`config.mk`:
```
export PLATFORM = asap7
export DESIGN_NAME = vga_timing_rx
export DESIGN_NICKNAME = d
export VERILOG_FILES = /design/src/rtl/vga_timing_rx.sv
export SDC_FILE = /design/constraint.sdc
export NUM_CORES = 1
export LEC_CHECK = 0
export BUFFER_PORTS_ARGS = -buffer_cell BUFx2_ASAP7_75t_R
export CAP_MARGIN = 20
export CELL_PAD_IN_SITES_DETAIL_PLACEMENT = 0
export CELL_PAD_IN_SITES_GLOBAL_PLACEMENT = 1
export CORE_MARGIN = 1.5
export CORE_UTILIZATION = 46
export CORNER = BC
export DETAILED_ROUTE_END_ITERATION = 8
export PLACE_DENSITY = 0.8
export SYNTH_ARGS = -nofsm -noshare
export SYNTH_HDL_FRONTEND = slang
export SYNTH_SLANG_ARGS = --single-unit
```
`constraint.sdc`:
```
# times in ps, capacitances in fF
create_clock -name clk -period 394 [get_ports clk]
set_input_delay 59.1 -clock clk [delete_from_list [all_inputs] [get_ports clk]]
set_output_delay 59.1 -clock clk [all_outputs]
set_load 3 [all_outputs]
```
`src/rtl/vga_timing_rx.sv`:
```
// rtl/vga_timing_rx.sv - VGA timing receiver: sync recovery, line/frame measurement, lock tracking, pixel probe
// Pixel position is recovered from synchronised sync edges. Lock is declared after LOCK_FRAMES consecutive clean frames.
module vga_timing_rx #(
  parameter int H_DISPLAY       = 640,
  parameter int H_FRONT         = 16,
  parameter int H_SYNC          = 96,
  parameter int H_BACK          = 48,
  parameter int V_DISPLAY       = 480,
  parameter int V_FRONT         = 10,
  parameter int V_SYNC          = 2,
  parameter int V_BACK          = 33,
  parameter bit SYNC_ACTIVE_LOW = 1'b1,
  parameter int SYNC_STAGES     = 2,
  parameter int LOCK_FRAMES     = 2
) (
  input  logic        clk,
  input  logic        rst,
  input  logic        hsync,
  input  logic        vsync,
  input  logic [2:0]  rgb,
  input  logic [9:0]  probe_x,
  input  logic [9:0]  probe_y,
  output logic [9:0]  hpos,
  output logic [9:0]  vpos,
  output logic        display_on,
  output logic        frame_start,
  output logic        locked,
  output logic [10:0] h_meas,
  output logic [9:0]  v_meas,
  output logic [2:0]  probe_rgb,
  output logic        probe_valid,
  output logic [7:0]  lost_cnt
);

  localparam int          H_TOTAL   = H_DISPLAY + H_FRONT + H_SYNC + H_BACK;
  localparam int          V_TOTAL   = V_DISPLAY + V_FRONT + V_SYNC + V_BACK;
  localparam logic [10:0] H_START   = 11'(H_SYNC + H_BACK);
  localparam logic [10:0] H_END     = 11'(H_SYNC + H_BACK + H_DISPLAY - 1);
  localparam logic [9:0]  V_START   = 10'(V_SYNC + V_BACK);
  localparam logic [9:0]  V_END     = 10'(V_SYNC + V_BACK + V_DISPLAY - 1);
  localparam logic [11:0] H_TOTAL_W = 12'(H_TOTAL);
  localparam logic [10:0] V_TOTAL_W = 11'(V_TOTAL);
  localparam logic [10:0] H_TIMEOUT = 11'(2 * H_TOTAL);
  localparam logic [3:0]  LOCK_W    = 4'(LOCK_FRAMES);
  localparam logic        INACTIVE  = SYNC_ACTIVE_LOW;

  typedef enum logic [1:0] {SEARCH, TRACK, LOCKED} state_t;

  logic [SYNC_STAGES-1:0]      hs_sync_q, hs_sync_d;
  logic [SYNC_STAGES-1:0]      vs_sync_q, vs_sync_d;
  logic [SYNC_STAGES-1:0][2:0] rgb_sync_q, rgb_sync_d;
  logic                        hs_prev_q, vs_prev_q;
  logic [2:0]                  rgb_al_q;

  state_t      state_q, state_d;
  logic [3:0]  good_q, good_d;
  logic [10:0] hcnt_q, hcnt_d;
  logic [9:0]  vcnt_q, vcnt_d;
  logic        vpend_q, vpend_d;
  logic        frame_err_q, frame_err_d;
  logic        locked_q, locked_d;
  logic [7:0]  lost_q, lost_d;
  logic [10:0] h_meas_q, h_meas_d;
  logic [9:0]  v_meas_q, v_meas_d;
  logic        frame_start_q, frame_start_d;
  logic [2:0]  probe_rgb_q, probe_rgb_d;
  logic        probe_valid_q, probe_valid_d;

  logic hs_act, hs_prev_act, vs_act, vs_prev_act;
  logic hs_edge, vs_edge, fs_evt, line_bad, frame_ok, timeout, lose;
  logic in_win, probe_hit;

  // Shift registers for the input synchronisers.
  always_comb begin
    hs_sync_d     = hs_sync_q;
    vs_sync_d     = vs_sync_q;
    rgb_sync_d    = rgb_sync_q;
    hs_sync_d[0]  = hsync;
    vs_sync_d[0]  = vsync;
    rgb_sync_d[0] = rgb;
    for (int i = 1; i < SYNC_STAGES; i++) begin
      hs_sync_d[i]  = hs_sync_q[i-1];
      vs_sync_d[i]  = vs_sync_q[i-1];
      rgb_sync_d[i] = rgb_sync_q[i-1];
    end
  end

  always_comb begin
    hs_act      = hs_sync_q[SYNC_STAGES-1] ^ SYNC_ACTIVE_LOW;
    hs_prev_act = hs_prev_q ^ SYNC_ACTIVE_LOW;
    vs_act      = vs_sync_q[SYNC_STAGES-1] ^ SYNC_ACTIVE_LOW;
    vs_prev_act = vs_prev_q ^ SYNC_ACTIVE_LOW;
    hs_edge     = hs_act & ~hs_prev_act;
    vs_edge     = vs_act & ~vs_prev_act;
    fs_evt      = hs_edge & (vpend_q | vs_edge);
    line_bad    = hs_edge & (({1'b0, hcnt_q} + 12'd1) != H_TOTAL_W);
    // The line closing at the frame-start edge belongs to the frame being judged.
    frame_ok    = ~(frame_err_q | line_bad) & (({1'b0, vcnt_q} + 11'd1) == V_TOTAL_W);
    timeout     = ~hs_edge & (hcnt_q >= H_TIMEOUT);
  end

  // Line/frame counters and measurements.
  always_comb begin
    hcnt_d        = hcnt_q;
    vcnt_d        = vcnt_q;
    vpend_d       = vpend_q;
    frame_err_d   = frame_err_q;
    h_meas_d      = h_meas_q;
    v_meas_d      = v_meas_q;
    frame_start_d = fs_evt;
    if (hs_edge) begin
      h_meas_d = (&hcnt_q) ? hcnt_q : hcnt_q + 11'd1;
      hcnt_d   = '0;
    end else if (!(&hcnt_q)) begin
      hcnt_d = hcnt_q + 11'd1;
    end
    if (fs_evt) begin
      v_meas_d = (&vcnt_q) ? vcnt_q : vcnt_q + 10'd1;
      vcnt_d   = '0;
      vpend_d  = 1'b0;
    end else begin
      if (hs_edge && !(&vcnt_q)) vcnt_d = vcnt_q + 10'd1;
      if (vs_edge) vpend_d = 1'b1;
    end
    if (fs_evt) frame_err_d = 1'b0;
    else if (line_bad) frame_err_d = 1'b1;
  end

  always_comb begin
    state_d = state_q;
    good_d  = good_q;
    lose    = 1'b0;
    if (timeout) begin
      state_d = SEARCH;
      good_d  = '0;
      lose    = (state_q == LOCKED);
    end else begin
      case (state_q)
        SEARCH: begin
          if (fs_evt) begin
            state_d = TRACK;
            good_d  = '0;
          end
        end
        TRACK: begin
          if (fs_evt) begin
            if (frame_ok) begin
              good_d = good_q + 4'd1;
              if (good_q + 4'd1 == LOCK_W) state_d = LOCKED;
            end else begin
              good_d = '0;
            end
          end
        end
        LOCKED: begin
          if ((fs_evt && !frame_ok) || line_bad) begin
            state_d = TRACK;
            good_d  = '0;
            lose    = 1'b1;
          end
        end
        default: begin
          state_d = SEARCH;
          good_d  = '0;
        end
      endcase
    end
    locked_d = (state_d == LOCKED);
    lost_d   = (lose && lost_q != 8'hff) ? lost_q + 8'd1 : lost_q;
  end

  always_comb begin
    in_win     = (hcnt_q >= H_START) && (hcnt_q <= H_END) &&
                 (vcnt_q >= V_START) && (vcnt_q <= V_END);
    display_on = locked_q & in_win;
    hpos       = display_on ? 10'(hcnt_q - H_START) : 10'd0;
    vpos       = display_on ? 10'(vcnt_q - V_START) : 10'd0;
    // rgb_al_q carries the pixel that belongs to the current hcnt/vcnt.
    probe_hit     = display_on && (hpos == probe_x) && (vpos == probe_y);
    probe_rgb_d   = probe_hit ? rgb_al_q : probe_rgb_q;
    probe_valid_d = probe_hit;
  end

  always_ff @(posedge clk or posedge rst) begin
    if (rst) begin
      hs_sync_q     <= {SYNC_STAGES{INACTIVE}};
      vs_sync_q     <= {SYNC_STAGES{INACTIVE}};
      rgb_sync_q    <= '0;
      hs_prev_q     <= INACTIVE;
      vs_prev_q     <= INACTIVE;
      rgb_al_q      <= '0;
      state_q       <= SEARCH;
      good_q        <= '0;
      hcnt_q        <= '0;
      vcnt_q        <= '0;
      vpend_q       <= 1'b0;
      frame_err_q   <= 1'b0;
      locked_q      <= 1'b0;
      lost_q        <= '0;
      h_meas_q      <= '0;
      v_meas_q      <= '0;
      frame_start_q <= 1'b0;
      probe_rgb_q   <= '0;
      probe_valid_q <= 1'b0;
    end else begin
      hs_sync_q     <= hs_sync_d;
      vs_sync_q     <= vs_sync_d;
      rgb_sync_q    <= rgb_sync_d;
      hs_prev_q     <= hs_sync_q[SYNC_STAGES-1];
      vs_prev_q     <= vs_sync_q[SYNC_STAGES-1];
      rgb_al_q      <= rgb_sync_q[SYNC_STAGES-1];
      state_q       <= state_d;
      good_q        <= good_d;
      hcnt_q        <= hcnt_d;
      vcnt_q        <= vcnt_d;
      vpend_q       <= vpend_d;
      frame_err_q   <= frame_err_d;
      locked_q      <= locked_d;
      lost_q        <= lost_d;
      h_meas_q      <= h_meas_d;
      v_meas_q      <= v_meas_d;
      frame_start_q <= frame_start_d;
      probe_rgb_q   <= probe_rgb_d;
      probe_valid_q <= probe_valid_d;
    end
  end

  assign frame_start = frame_start_q;
  assign locked      = locked_q;
  assign h_meas      = h_meas_q;
  assign v_meas      = v_meas_q;
  assign probe_rgb   = probe_rgb_q;
  assign probe_valid = probe_valid_q;
  assign lost_cnt    = lost_q;

endmodule
```
=== After elaboration in Yosys (flattened, before gate mapping) ===
Cells that the tools add are included.

* Add/subtract/negate cells: 8
* Magnitude comparators: 5
* Eq/ne operators: 12
* Mux-type cells: 27
* Bitwise gates (word level): 13
* Reductions and logical operators: 18

{| class="wikitable"
|+ Operator list
! cell !! count
|-
| 10-bit 2-to-1 mux || 5
|-
| 11-bit 2-to-1 mux || 2
|-
| 10-bit equality test || 2
|-
| 4-bit 2-to-1 mux || 5
|-
| 11-bit by 1-bit adder with 12-bit output (second input constant) || 1
|-
| 2-bit 2-to-1 mux || 6
|-
| 12-bit by 10-bit != test with 1-bit output (second input constant) || 1
|-
| 4-bit case mux with 3 select lines || 1
|-
| 10-bit by 1-bit adder with 11-bit output (second input constant) || 1
|-
| 11-bit by 1-bit adder with 11-bit output (second input constant) || 1
|-
| 11-bit by 10-bit equality test with 1-bit output (second input constant) || 1
|-
| 11-bit >= comparator (second input constant) || 1
|-
| 11-bit by 8-bit >= comparator with 1-bit output (second input constant) || 1
|-
| 11-bit by 10-bit <= comparator with 1-bit output (second input constant) || 1
|-
| 11-bit AND reduction || 1
|-
| 10-bit by 1-bit adder with 10-bit output (second input constant) || 1
|-
| 10-bit by 6-bit >= comparator with 1-bit output (second input constant) || 1
|-
| 10-bit <= comparator (second input constant) || 1
|-
| 10-bit AND reduction || 1
|-
| 10-bit by 6-bit subtractor with 10-bit output (second input constant) || 1
|-
| 10-bit by 8-bit subtractor with 10-bit output (second input constant) || 1
|-
| 8-bit by 1-bit adder with 8-bit output (second input constant) || 1
|-
| 1-bit logical AND || 8
|-
| 8-bit != test (second input constant) || 1
|-
| 16 further kinds || 37
|}

* Register bits: 79
* Output and inout port bits: 56
* Word-level logic and storage cells: 103

=== Depth between registers and ports, before layout ===
Gate-level depths: netlist of the first run.

* Word-level depth: 13
* Mapped depth: 12
* Mapped depth without buffers: 9

=== Least setup slack after synthesis of the first run ===
Ideal clock, no wire load.

* Kind: flip-flop to flip-flop
* Start point: register vcnt_q[0]
* End point: register good_q[1]
* Library setup time: 5.2 ps
* Data arrival time: 301.5 ps
* Setup slack: 87.3 ps
* Stages on the path, launching flop included: 11
* Path buffers: 2
* Period minus slack after synthesis: 306.7 ps
* Path through: DFFASRHQNx1 > BUFx4f > OR5x1 > BUFx3 > OR5x1 > OA22x2 > OR4x2 > AO32x1 > OA22x2 > AND2x4 > AO21x2

* Word-level cells in the longest chain between the ends: 8

{| class="wikitable"
|+ Ends and longest elaborated chain
! what !! line !! text
|-
| from (decl) || 58 || <nowiki>logic [9:0] vcnt_q, vcnt_d;</nowiki>
|-
| from (signal assigned) || 215 || <nowiki>vcnt_q <= vcnt_d;</nowiki>
|-
| 10-bit by 1-bit adder with 11-bit output (*) || 98 || <nowiki>frame_ok = ~(frame_err_q | line_bad) & (({1'b0, vcnt_q} + 11'd1) == V_TOTAL_W);</nowiki>
|-
| 11-bit by 10-bit equality test with 1-bit output (*) || 98 ||
|-
| 1-bit bitwise AND (*) || 98 ||
|-
| 1-bit zero test || 156 || <nowiki>if ((fs_evt && !frame_ok) || line_bad) begin</nowiki>
|-
| 1-bit logical AND || 156 ||
|-
| 1-bit logical OR || 156 ||
|-
| 3-bit by 2-bit != test with 1-bit output (no source line) || - ||
|-
| 3-bit AND reduction (no source line) || - ||
|-
| to (signal assigned) || 213 || <nowiki>good_q <= good_d;</nowiki>
|-
| to (decl) || 56 || <nowiki>logic [3:0] good_q, good_d;</nowiki>
|}

Every way passes the cells marked *; elsewhere a longest branch is shown, timed or not. The select of a mux whose other input is x is not followed.
A chain may end at the register's enable or synchronous reset.

=== Worst setup path in the final report of the first run ===
* Start point: register vcnt_q[3]
* End point: output hpos[9]

* Word-level cells in the longest chain between the ends: 5

{| class="wikitable"
|+ Ends and longest elaborated chain
! what !! line !! text
|-
| 10-bit by 6-bit >= comparator with 1-bit output || 174 || <nowiki>(vcnt_q >= V_START) && (vcnt_q <= V_END);</nowiki>
|-
| 1-bit logical AND || 173 || <nowiki>in_win = (hcnt_q >= H_START) && (hcnt_q <= H_END) &&</nowiki>
|-
| 1-bit logical AND (*) || 174 ||
|-
| 1-bit bitwise AND (*) || 175 || <nowiki>display_on = locked_q & in_win;</nowiki>
|-
| 10-bit 2-to-1 mux (*) || 176 || <nowiki>hpos = display_on ? 10'(hcnt_q - H_START) : 10'd0;</nowiki>
|-
| to (decl) || 23 || <nowiki>output logic [9:0] hpos,</nowiki>
|}

Every way passes the cells marked *; elsewhere a longest branch is shown, timed or not.

==> metrics.md, run 1 <==
| Metric | Value |
|---|---|
| Outcome | `complete, no violations` |
| TritonCTS clock tree | `done` |
| DP Worst Slack | `49.8 ps` |
| Most Frequent Cell on Critical Path | `AND3x1` |
| Buffers on Ports | `81` |
| RePlAce Congestion | `0.561` |
| CTS Buf Count | `9` |
| Post-CTS Setup Bufs | `0` |
| Starting Density | `47.7%` |
| Wirelength, routed | `around 1.5 mm` |
| Combinational Power Share | `between 20% and 30%` |
| Overall Global Routing Usage | `7.58%` |
| Post-route minimum period | `374 ps` |
| Seq cells post-synth | `78` |
| Layout Cells excl Fill | `767` |
| Clock Sinks | `78` |
| Hold_buf cts | `0` |
| Via count | `5240` |
| Final critical-path share of the clock period | `94.9%` |
| ANT cells | `0` |
| PwrDens | `roughly 8000 mW/mm²` |
| GRT Residual Overflow | `0` |
| Longest Clk Path Bufs | `2` |
| Mapped Area | `just over 70 µm²` |
| Startpoint types | `flop` |
| Power Internal | `0.447 mW` |
| Largest area contributor in the netlist | `DFFASRHQNx1` |
| Top delay family on crit path | `simple AND/OR/NAND/NOR gates` |
| Vias per inst | `6.83` |
| Finish-stage setup viols | `0` |
| Largest cells by area after synthesis | `DFFASRHQNx1 41%, INVx1 5.2%, XNOR2x2 4.0%, OA21x2 4.0%, AO21x1 3.3%` |
| Clock Latency Late Sink | `48 ps` |
| Final nets | `699` |
| Fin area | `between 80 and 90 µm²` |
| Synth unique cells | `42` |
| Antenna Nets Post-Route | `0` |
| Drt pass-1 iters | `3` |
| Die Area | `approximately 240 µm²` |
| Most common cell after layout, fill and taps aside | `INVx1` |
| Placed Instances | `751` |
| Syn avg cell area | `about 0.14 µm²` |
| Cells after Synth | `523` |
| Leakage Power | `42.6 nW` |
| Sw Share | `a little over a third` |
| Skew final | `2.79 ps` |
| Area grow syn2layout | `17.1%` |
| CTS root buffer | `BUFx4` |
| CTS H-tree lvls | `3` |
| Commonest non-fill, non-tap cells in the layout | `85 x INVx1, 84 x BUFx2, 78 x DFFASRHQNx1, 78 x TIEHIx1, 28 x OA21x2` |
| TNS Setup | `0 ps` |
| Sequential power share | `41.7%` |
| Largest net degree at the start of global routing | `45` |
| Worst Hold Class | `input port to flop` |
| DRC errors left | `0` |
| Synth Warn # | `1` |
| Routed WL per cell | `1.95 µm` |
| Tot Pwr | `0.693 mW` |
| Final hold vios | `0` |
| Unrepaired setup endpoints after global routing | `false` |
| CP Buf/Inv Count | `2` |
| Main synth FF type | `DFFASRHQNx1` |
| Worst slew margin | `47.1%` |
| Final core utilization | `55.8%` |
| First-pass GRT wire length | `2.41 mm` |
| Dpl hpwl | `~1.2 mm` |
| Ys async rst share | `100%` |
| Critical Path Fanout Max | `13` |
| Vias in the first global route | `4863` |
| CP endpoint kind | `primary output` |
| Sequential-to-total area share from yosys stat | `40.9%` |
| Peak VDD IR | `0.00283 V` |
| DRT iter0 DRCs | `slightly above 100` |
| Die height | `roughly 16 µm` |
| Max Freq | `2680 MHz` |
| Min Hold Slack | `7.92 ps` |
| Critical path class | `flop to primary output` |
| Core area | `~150 µm²` |
| CP max stage cell | `DFFASRHQNx1` |
| Die Width | `15.5 µm` |
| CP peak stage delay | `64 ps` |
| I/O pin total | `83` |
| DP Area | `82.8 µm²` |
| Synth top area share | `about two fifths` |
| Final setup margin | `20.2 ps` |
| Clock network power share | `28.6%` |
| Max-cap violation count | `0` |
| FP Rows | `45` |
| Clock-pin slew on the worst setup and hold paths | `18 ps` |
| Worst slew pin tran | `169 ps` |
| NetSw | `0.247 mW` |
| CP Cell Sequence | `OA211x2 -> AO31x2 -> AND3x1 -> NAND2x2 -> INVx2 -> AND3x1 -> BUFx2` |
| Crit path arrival time | `315 ps` |
| Critical Path RT | `335 ps` |
| Share of layout cells above drive strength 1 | `33.7%` |
| Final Max Slew Viols | `0` |
## cell usage after synthesis (7+ instances only)
| cell | count |
|---|---|
| INVx1 | 86 |
| DFFASRHQNx1 | 78 |
| OA21x2 | 28 |
| AO21x1 | 27 |
| BUFx2 | 27 |
| AND3x1 | 25 |
| AND2x2 | 23 |
| NAND2x1 | 20 |
| NOR2x1 | 20 |
| AOI21x1 | 19 |
| XNOR2x2 | 18 |
| AND4x1 | 15 |
| OAI21x1 | 14 |
| OR3x1 | 14 |
| OR2x2 | 11 |
| OR4x1 | 10 |
| AOI22x1 | 9 |
| AND5x1 | 8 |
| OA211x2 | 7 |
| XNOR2x1 | 7 |
## power groups by stage
stage / Clock (mW) / Combinational [mW] / Sequential [mW]
floorplan: 0 / 0.174 / 0.285
global placement: 0 / 0.205 / 0.295
detailed placement: 0 / 0.206 / 0.295
CTS: 0.202 / 0.207 / 0.289
global route: 0.212 / 0.216 / 0.291
finish: 0.198 / 0.206 / 0.289
## worst paths after layout
kind	start	to	slack, ps	depth (start not counted)
max	vcnt_q[3]$_DFFE_PP0P_	hpos[9]	20	7
min	hsync	hs_sync_q[0]$_DFF_PP1_	8	1
max reg2reg	vcnt_q[3]$_DFFE_PP0P_	good_q[1]$_DFFE_PP0P_	57	8
min reg2reg	rgb_sync_d[5]$_DFF_PP0_	rgb_sync_q[5]$_DFF_PP0_	29	1
max in group asynchronous	rst	vs_prev_q$_DFF_PP1_	282	2
min in group asynchronous	rst	hcnt_q[6]$_DFF_PP0_	35	2
## kinds of logic (layout without fill, tap and decap cells)
logic type             after synthesis  in the layout  share of synthesized area, %
AND/OR/NAND/NOR                    162            162                          21.6
AO/OA/AOI/OAI                      131            131                          21.7
buffers and inverters              120            197                          8.82
flip-flops                          78             78                          40.9
XOR/XNOR                            30             30                          6.80
other                                2             79                         0.121
## worst reg2reg max path, stage by stage, from the launching register on
cell and delay [ps]:
DFFASRHQNx1 64, OR5x1 58, OR5x1 51, OA22x2 24
OR4x2 38, AO32x1 32, OA22x2 28, AND2x4 21
AO21x2 17
## repair_timing
action                                  in CTS  in global routing
endpoints found under the setup margin       1                  1
endpoints found under the hold margin        0                  0
resized for setup                            1                  1
## metal layers
| metal | up-vias | wire (µm) | part of all wire (%) | track usage (%) |
|---|---|---|---|---|
| M7 | - | 0 | 0 | 0 |
| M6 | 0 | 0 | 0 | 0 |
| M5 | 2 | 59 | 3.9 | 2.55 |
| M4 | 60 | 113 | 7.6 | 2.27 |
| M3 | 286 | 728 | 49 | 14.7 |
| M2 | 2923 | 593 | 40 | 17.5 |
| M1 | 1969 | - | - | - |
## flip-flops by register name (all words and copies together), names as in the netlist
register and count:
hs_prev_q 1, vpend_q 1, hcnt_q 11, lost_cnt 8
vs_prev_q 1, probe_rgb 3, frame_start 1, state_q 1
frame_err_q 1, v_meas 10, locked 1, good_q 4
rgb_sync_d 3, probe_valid 1, h_meas 11, vs_sync_q 2
vcnt_q 10, hs_sync_q 2, rgb_al_q 3, rgb_sync_q 3
## final cells by class
type | count | area, µm²
well taps | 90 | 2.62
inverters | 88 | 3.89
fillers | 876 | 66.9
clock buffers | 14 | 1.55
repair buffers | 93 | 7.01
tie cells | 79 | 3.46
multi-input cells | 323 | 36.4
clock inverters | 2 | 0.175
flip-flops and latches | 78 | 29.6
(Power assumes the default switching activity.)
==> run 2, diff against run 1 <==
CTS_CLUSTER_SIZE = 28   (was not set)
REMOVE_ABC_BUFFERS = 1   (was not set)
==> metrics.md, run 2 (same netlist as run 1, synthesis figures left out) <==
| Metric | Value |
|---|---|
| Most common cell after layout, fill and taps aside | `INVx1` |
| Peak VDD IR | `0.00223 V (-21%)` |
| TNS Setup | `0 ps (unchanged)` |
| FP Rows | `45 (unchanged)` |
| Largest net degree at the start of global routing | `56 (+24%)` |
| Unrepaired setup endpoints after global routing | `false` |
| CTS H-tree lvls | `3 (unchanged)` |
| Final core utilization | `55.4% (-0.40 points)` |
| Die height | `15.5 µm (unchanged)` |
| PwrDens | `8270 mW/mm² (+0.88%)` |
| Critical Path Fanout Max | `8 (-5)` |
| Finish-stage setup viols | `0 (unchanged)` |
| CTS Buf Count | `9 (unchanged)` |
| Antenna Nets Post-Route | `0 (unchanged)` |
| Die Area | `241 µm² (unchanged)` |
| GRT Residual Overflow | `0 (unchanged)` |
| Drt pass-1 iters | `4 (+1)` |
| Fillers | `848 (-3.2%)` |
| Final setup margin | `13.3 ps (-6.86 ps)` |
| Clock Sinks | `78 (unchanged)` |
| Worst Hold Class | `input port to flop` |
| Area grow syn2layout | `16.3%` |
| Vias per inst | `6.85 (+0.31%)` |
| Vias in the first global route | `4784 (-1.6%)` |
| First-pass GRT wire length | `2.39 mm (-0.79%)` |
| Final Max Slew Viols | `0 (unchanged)` |
| Via count | `5215 (-0.48%)` |
| Post-route minimum period | `381 ps (+6.86 ps)` |
| Core area | `152 µm² (unchanged)` |
| RePlAce Congestion | `0.557 (-0.73%)` |
| Routed WL per cell | `1.97 µm (+1.1%)` |
| Final critical-path share of the clock period | `96.6% (+1.7 points)` |
| Post-CTS Resized | `0 (-1)` |
| Share of layout cells above drive strength 1 | `32.8% (-0.89 points)` |
| DRT iter0 DRCs | `147 (+44%)` |
| Min Hold Slack | `7.62 ps (-0.293 ps)` |
| Dpl hpwl | `1.15 mm (-1.1%)` |
| Commonest non-fill, non-tap cells in the layout | `85 x INVx1, 84 x BUFx2, 78 x DFFASRHQNx1, 78 x TIEHIx1, 28 x OA21x2` |
| Starting Density | `47.7% (unchanged)` |
| Clock-pin slew on the worst setup and hold paths | `18 ps (about the same)` |
| DP Worst Slack | `60.9 ps (+11.1 ps)` |
| Clock Latency Late Sink | `49 ps (about the same)` |
| Buffers on Ports | `81 (unchanged)` |
| Worst slew pin tran | `191 ps (+21.6 ps)` |
| Worst slew margin | `40.3% (-6.8 points)` |
| Outcome | `complete, no violations` |
| Crit path arrival time | `322 ps (+7 ps)` |
| Max-cap violation count | `0 (unchanged)` |
| Critical path class | `flop to primary output` |
| DRC errors left | `0 (unchanged)` |
| Wirelength, routed | `1.50 mm (+0.27%)` |
| CP endpoint kind | `primary output` |
| Hold_buf cts | `0 (unchanged)` |
| TritonCTS clock tree | `done` |
| Final nets | `694 (-0.72%)` |
| Critical Path RT | `335 ps (about the same)` |
| Leakage Power | `41.7 nW (-2.1%)` |
| R2R Setup Slk | `56 ps (about the same)` |
| I/O pin total | `83 (unchanged)` |
| Max Freq | `2630 MHz (-1.8%)` |
| Post-CTS Setup Bufs | `0 (unchanged)` |
| Startpoint types | `flop` |
| Die Width | `15.5 µm (unchanged)` |
| Skew final | `3.33 ps (+0.538 ps)` |
| Overall Global Routing Usage | `7.55% (-0.026 points)` |
| Longest Clk Path Bufs | `2 (unchanged)` |
| ANT cells | `0 (unchanged)` |
| CTS root buffer | `BUFx4` |
| Final hold vios | `0 (unchanged)` |
## run 2: cell count changes in the layout (fill, tap and decap cells not counted), sizes merged
cell / delta
INV: -2
BUF: -4
## run 2: path summary, 6_finish.rpt
check	start	end	cells after the start
worst max-delay path	vcnt_q[3]$_DFFE_PP0P_	hpos[9]	7
worst min-delay path	hsync	hs_sync_q[0]$_DFF_PP1_	1
worst max register to register	vcnt_q[3]$_DFFE_PP0P_	probe_rgb[0]$_DFFE_PP0P_	9
worst min register to register	rgb_sync_d[3]$_DFF_PP0_	rgb_sync_q[3]$_DFF_PP0_	1
max in group asynchronous	rst	vcnt_q[1]$_DFFE_PP0P_	3
min in group asynchronous	rst	good_q[3]$_DFFE_PP0P_	2
## run 2: layer usage
metal  GRT usage [%]  wire length, µm  vias up
M1                 -                -     1959
M2              17.6              592     2932
M3              14.4              712      275
M4              2.59              139       49
M5              2.30               54        0
M6                 0                0        0
M7                 0                0        -
## run 2: cell type report
| type | instances | area [µm²] | share of cell area [%] |
|---|---|---|---|
| inverter | 88 | 3.89 | 4.63 |
| clock buffer | 15 | 1.72 | 2.05 |
| tap | 90 | 2.62 | 3.12 |
| sequential | 78 | 29.6 | 35.2 |
| tie | 79 | 3.46 | 4.11 |
| timing repair buffer | 88 | 6.52 | 7.76 |
| multi-input combinational | 323 | 36.2 | 43.1 |
## run 2: stage by stage
step	cell area, µm²	cells	total power, mW
after floorplan	73.1	568	0.450
after global placement	82.3	746	0.499
after detailed placement	82.3	746	0.500
after CTS	84.0	761	0.700
after global routing	84.0	761	0.718
final	84.0	761	0.695
## run 2: worst max-delay path, cell delays in order (launching register included)
cell and delay [ps]:
DFFASRHQNx1 64, OA211x2 52, AO21x1 32, NAND2x1 32
NAND2x1 34, INVx2 17, AND3x1 20, BUFx2 17
## run 2: where the power goes
| part | switching, mW | leakage (nW) | internal (mW) |
|---|---|---|---|
| Sequential | 0.0333 | 8.55 | 0.257 |
| Combinational | 0.110 | 31.8 | 0.0942 |
| Clock | 0.0971 | 1.35 | 0.104 |
==> run 3, diff against run 2 <==
CORE_MARGIN = not set   (was 1.5)
==> metrics.md, run 3 (same netlist as run 1, synthesis figures left out) <==
| Metric | Value |
|---|---|
| Outcome | `complete, no violations` |
| Crit path arrival time | `317 ps (-4 ps)` |
| Dpl hpwl | `1.09 mm (-5.0%)` |
| Share of layout cells above drive strength 1 | `32.9% (+0.15 points)` |
| M4 Use GR | `2.55% (-0.038 points)` |
| Max Freq | `2660 MHz (+1.2%)` |
| Most common cell after layout, fill and taps aside | `INVx1` |
| Grt peak-use layer | `M2` |
| Longest Clk Path Bufs | `2 (unchanged)` |
| FP Rows | `46 (+2.2%)` |
| Worst slew pin tran | `158 ps (-33.4 ps)` |
| CP max stage cell | `DFFASRHQNx1` |
| Final setup margin | `17.7 ps (+4.36 ps)` |
| Critical path class | `flop to primary output` |
| Vias in the first global route | `4775 (-0.19%)` |
| Final hold vios | `0 (unchanged)` |
| Buffers on Ports | `81 (unchanged)` |
| Via count | `5125 (-1.7%)` |
| Final Max Slew Viols | `0 (unchanged)` |
| NetSw | `0.242 mW (+0.72%)` |
| Sequential power share | `41.4% (-0.3 points)` |
| DP Worst Slack | `55.9 ps (-5.03 ps)` |
| R2R depth | `8 (-1)` |
| CTS Buf Count | `9 (unchanged)` |
| Final nets | `694 (unchanged)` |
| Clock network power share | `29.1% (+0.2 points)` |
| Die height | `14.5 µm (-6.4%)` |
| I/O pin total | `83 (unchanged)` |
| Vias per inst | `6.72 (-2.0%)` |
| TNS Setup | `0 ps (unchanged)` |
| Overall Global Routing Usage | `8.50% (+0.95 points)` |
| Clock-pin slew on the worst setup and hold paths | `17 ps (about the same)` |
| Final core utilization | `54.3% (-1.1 points)` |
| CTS H-tree lvls | `3 (unchanged)` |
| Die Width | `14.5 µm (-6.4%)` |
| Post-route minimum period | `376 ps (-4.36 ps)` |
| PwrDens | `8270 mW/mm² (+0.11%)` |
| CTS root buffer | `BUFx4` |
| Commonest non-fill, non-tap cells in the layout | `85 x INVx1, 84 x BUFx2, 78 x DFFASRHQNx1, 78 x TIEHIx1, 28 x OA21x2` |
| Unrepaired setup endpoints after global routing | `false` |
| Critical Path RT | `335 ps (about the same)` |
| CP peak stage delay | `64 ps (about the same)` |
| Critical Path Fanout Max | `9 (+1)` |
| ANT cells | `0 (unchanged)` |
| Power Internal | `0.454 mW (about the same)` |
| CP Cell Sequence | `OA211x2 -> AO21x1 -> NAND2x2 -> NAND2x1 -> INVx2 -> AND3x1 -> BUFx2` |
| Startpoint types | `flop` |
| Core area | `155 µm² (+2.2%)` |
| Final critical-path share of the clock period | `95.5% (-1.1 points)` |
| Routed WL per cell | `1.88 µm (-4.5%)` |
| Skew final | `3.11 ps (-0.226 ps)` |
| DRC errors left | `0 (unchanged)` |
| Sw Share | `34.7% (+0.16 points)` |
| Combinational Power Share | `29.5% (+0.2 points)` |
| Die Area | `211 µm² (-12%)` |
| Largest net degree at the start of global routing | `47 (-16%)` |
| Drt pass-1 iters | `2 (-2)` |
| Clock Sinks | `78 (unchanged)` |
| Area grow syn2layout | `16.4%` |
| Peak VDD IR | `0.00241 V (+8.3%)` |
| Max-cap violation count | `0 (unchanged)` |
| M3 Use GR | `16.7% (+2.3 points)` |
| M2 track demand over resource | `19.2% (+1.6 points)` |
| Clock Latency Late Sink | `48 ps (about the same)` |
| Min-Delay Path Depth | `1 (unchanged)` |
| Starting Density | `46.6% (-1.0 points)` |
| Leakage Power | `41.7 nW (+0.11%)` |
| TritonCTS clock tree | `done` |
| Wirelength, routed | `1.44 mm (-4.2%)` |
| Worst slew margin | `50.8% (+10 points)` |
| CP endpoint kind | `primary output` |
| Finish-stage setup viols | `0 (unchanged)` |
| First-pass GRT wire length | `2.30 mm (-3.9%)` |
| RePlAce Congestion | `0.555 (-0.32%)` |
| Antenna Nets Post-Route | `0 (unchanged)` |
| Worst Hold Class | `input port to flop` |
| GRT Residual Overflow | `0 (unchanged)` |
| DRT iter0 DRCs | `98 (-33%)` |
==> run 3: metal layers <==
| metal | wire [µm] | up-vias |
|---|---|---|
| M2 | 555 | 2830 |
| M6 | 0 | 0 |
| M1 | - | 1961 |
| M3 | 712 | 269 |
| M5 | 57 | 0 |
| M7 | 0 | - |
| M4 | 110 | 65 |
==> run 3: layout make-up <==
type	instances	area, µm²
Clock buffer	15	1.72
Multi-Input combinational cell	323	36.3
Timing Repair Buffer	88	6.52
Fill cell	852	70.8
Inverter	88	3.89
Tap cell	92	2.68
Sequential cell	78	29.6
Tie cell	79	3.46
==> run 3: power by group through the flow <==
stage	Clock, mW	Sequential [mW]	Combinational, mW
6_report	0.203	0.288	0.206
5_1_grt	0.215	0.290	0.216
4_1_cts	0.205	0.288	0.206
3_5_place_dp	0	0.294	0.205
3_3_place_gp	0	0.294	0.205
2_1_floorplan	0	0.295	0.155
==> run 3: repair_timing <==
| action | CTS | global route |
|---|---|---|
| endpoints found under the setup margin | 0 | 1 |
| setup buffers | 0 | 0 |
| hold endpoints to repair | 0 | 0 |
| hold buffers | 0 | 0 |
| resized for setup | 0 | 1 |
==> run 3: metrics by stage <==
stage	hold slack [ps]	area (µm²)	total power, mW	std cells
5_1_grt	3.38	84.1	0.720	763
3_5_place_dp	31.2	82.4	0.500	748
2_1_floorplan	30.8	73.1	0.450	568
4_1_cts	6.43	84.1	0.700	763
3_3_place_gp	31.2	82.4	0.499	748
6_report	8.07	84.1	0.696	763
==> run 3: worst max-delay path: cells and delay by family (launching register included) <==
kind / cells / cell delay (ps)
AOI/OAI and AO/OA: 2 / 86
and+or+nand+nor: 3 / 80
DFF: 1 / 64
buffers and inverters: 2 / 34
==> run 3: final timing paths <==
kind | slack (ps) | startpoint | end
worst max-delay path | 18 | vcnt_q[3]$_DFFE_PP0P_ | hpos[9]
worst min-delay path | 8 | hsync | hs_sync_q[0]$_DFF_PP1_
worst max register to register | 61 | vcnt_q[3]$_DFFE_PP0P_ | good_q[3]$_DFFE_PP0P_
max in group asynchronous | 254 | rst | probe_rgb[1]$_DFFE_PP0P_
min in group asynchronous | 46 | rst | lost_cnt[6]$_DFFE_PP0P_
worst min register to register | 29 | rgb_sync_d[5]$_DFF_PP0_ | rgb_sync_q[5]$_DFF_PP0_
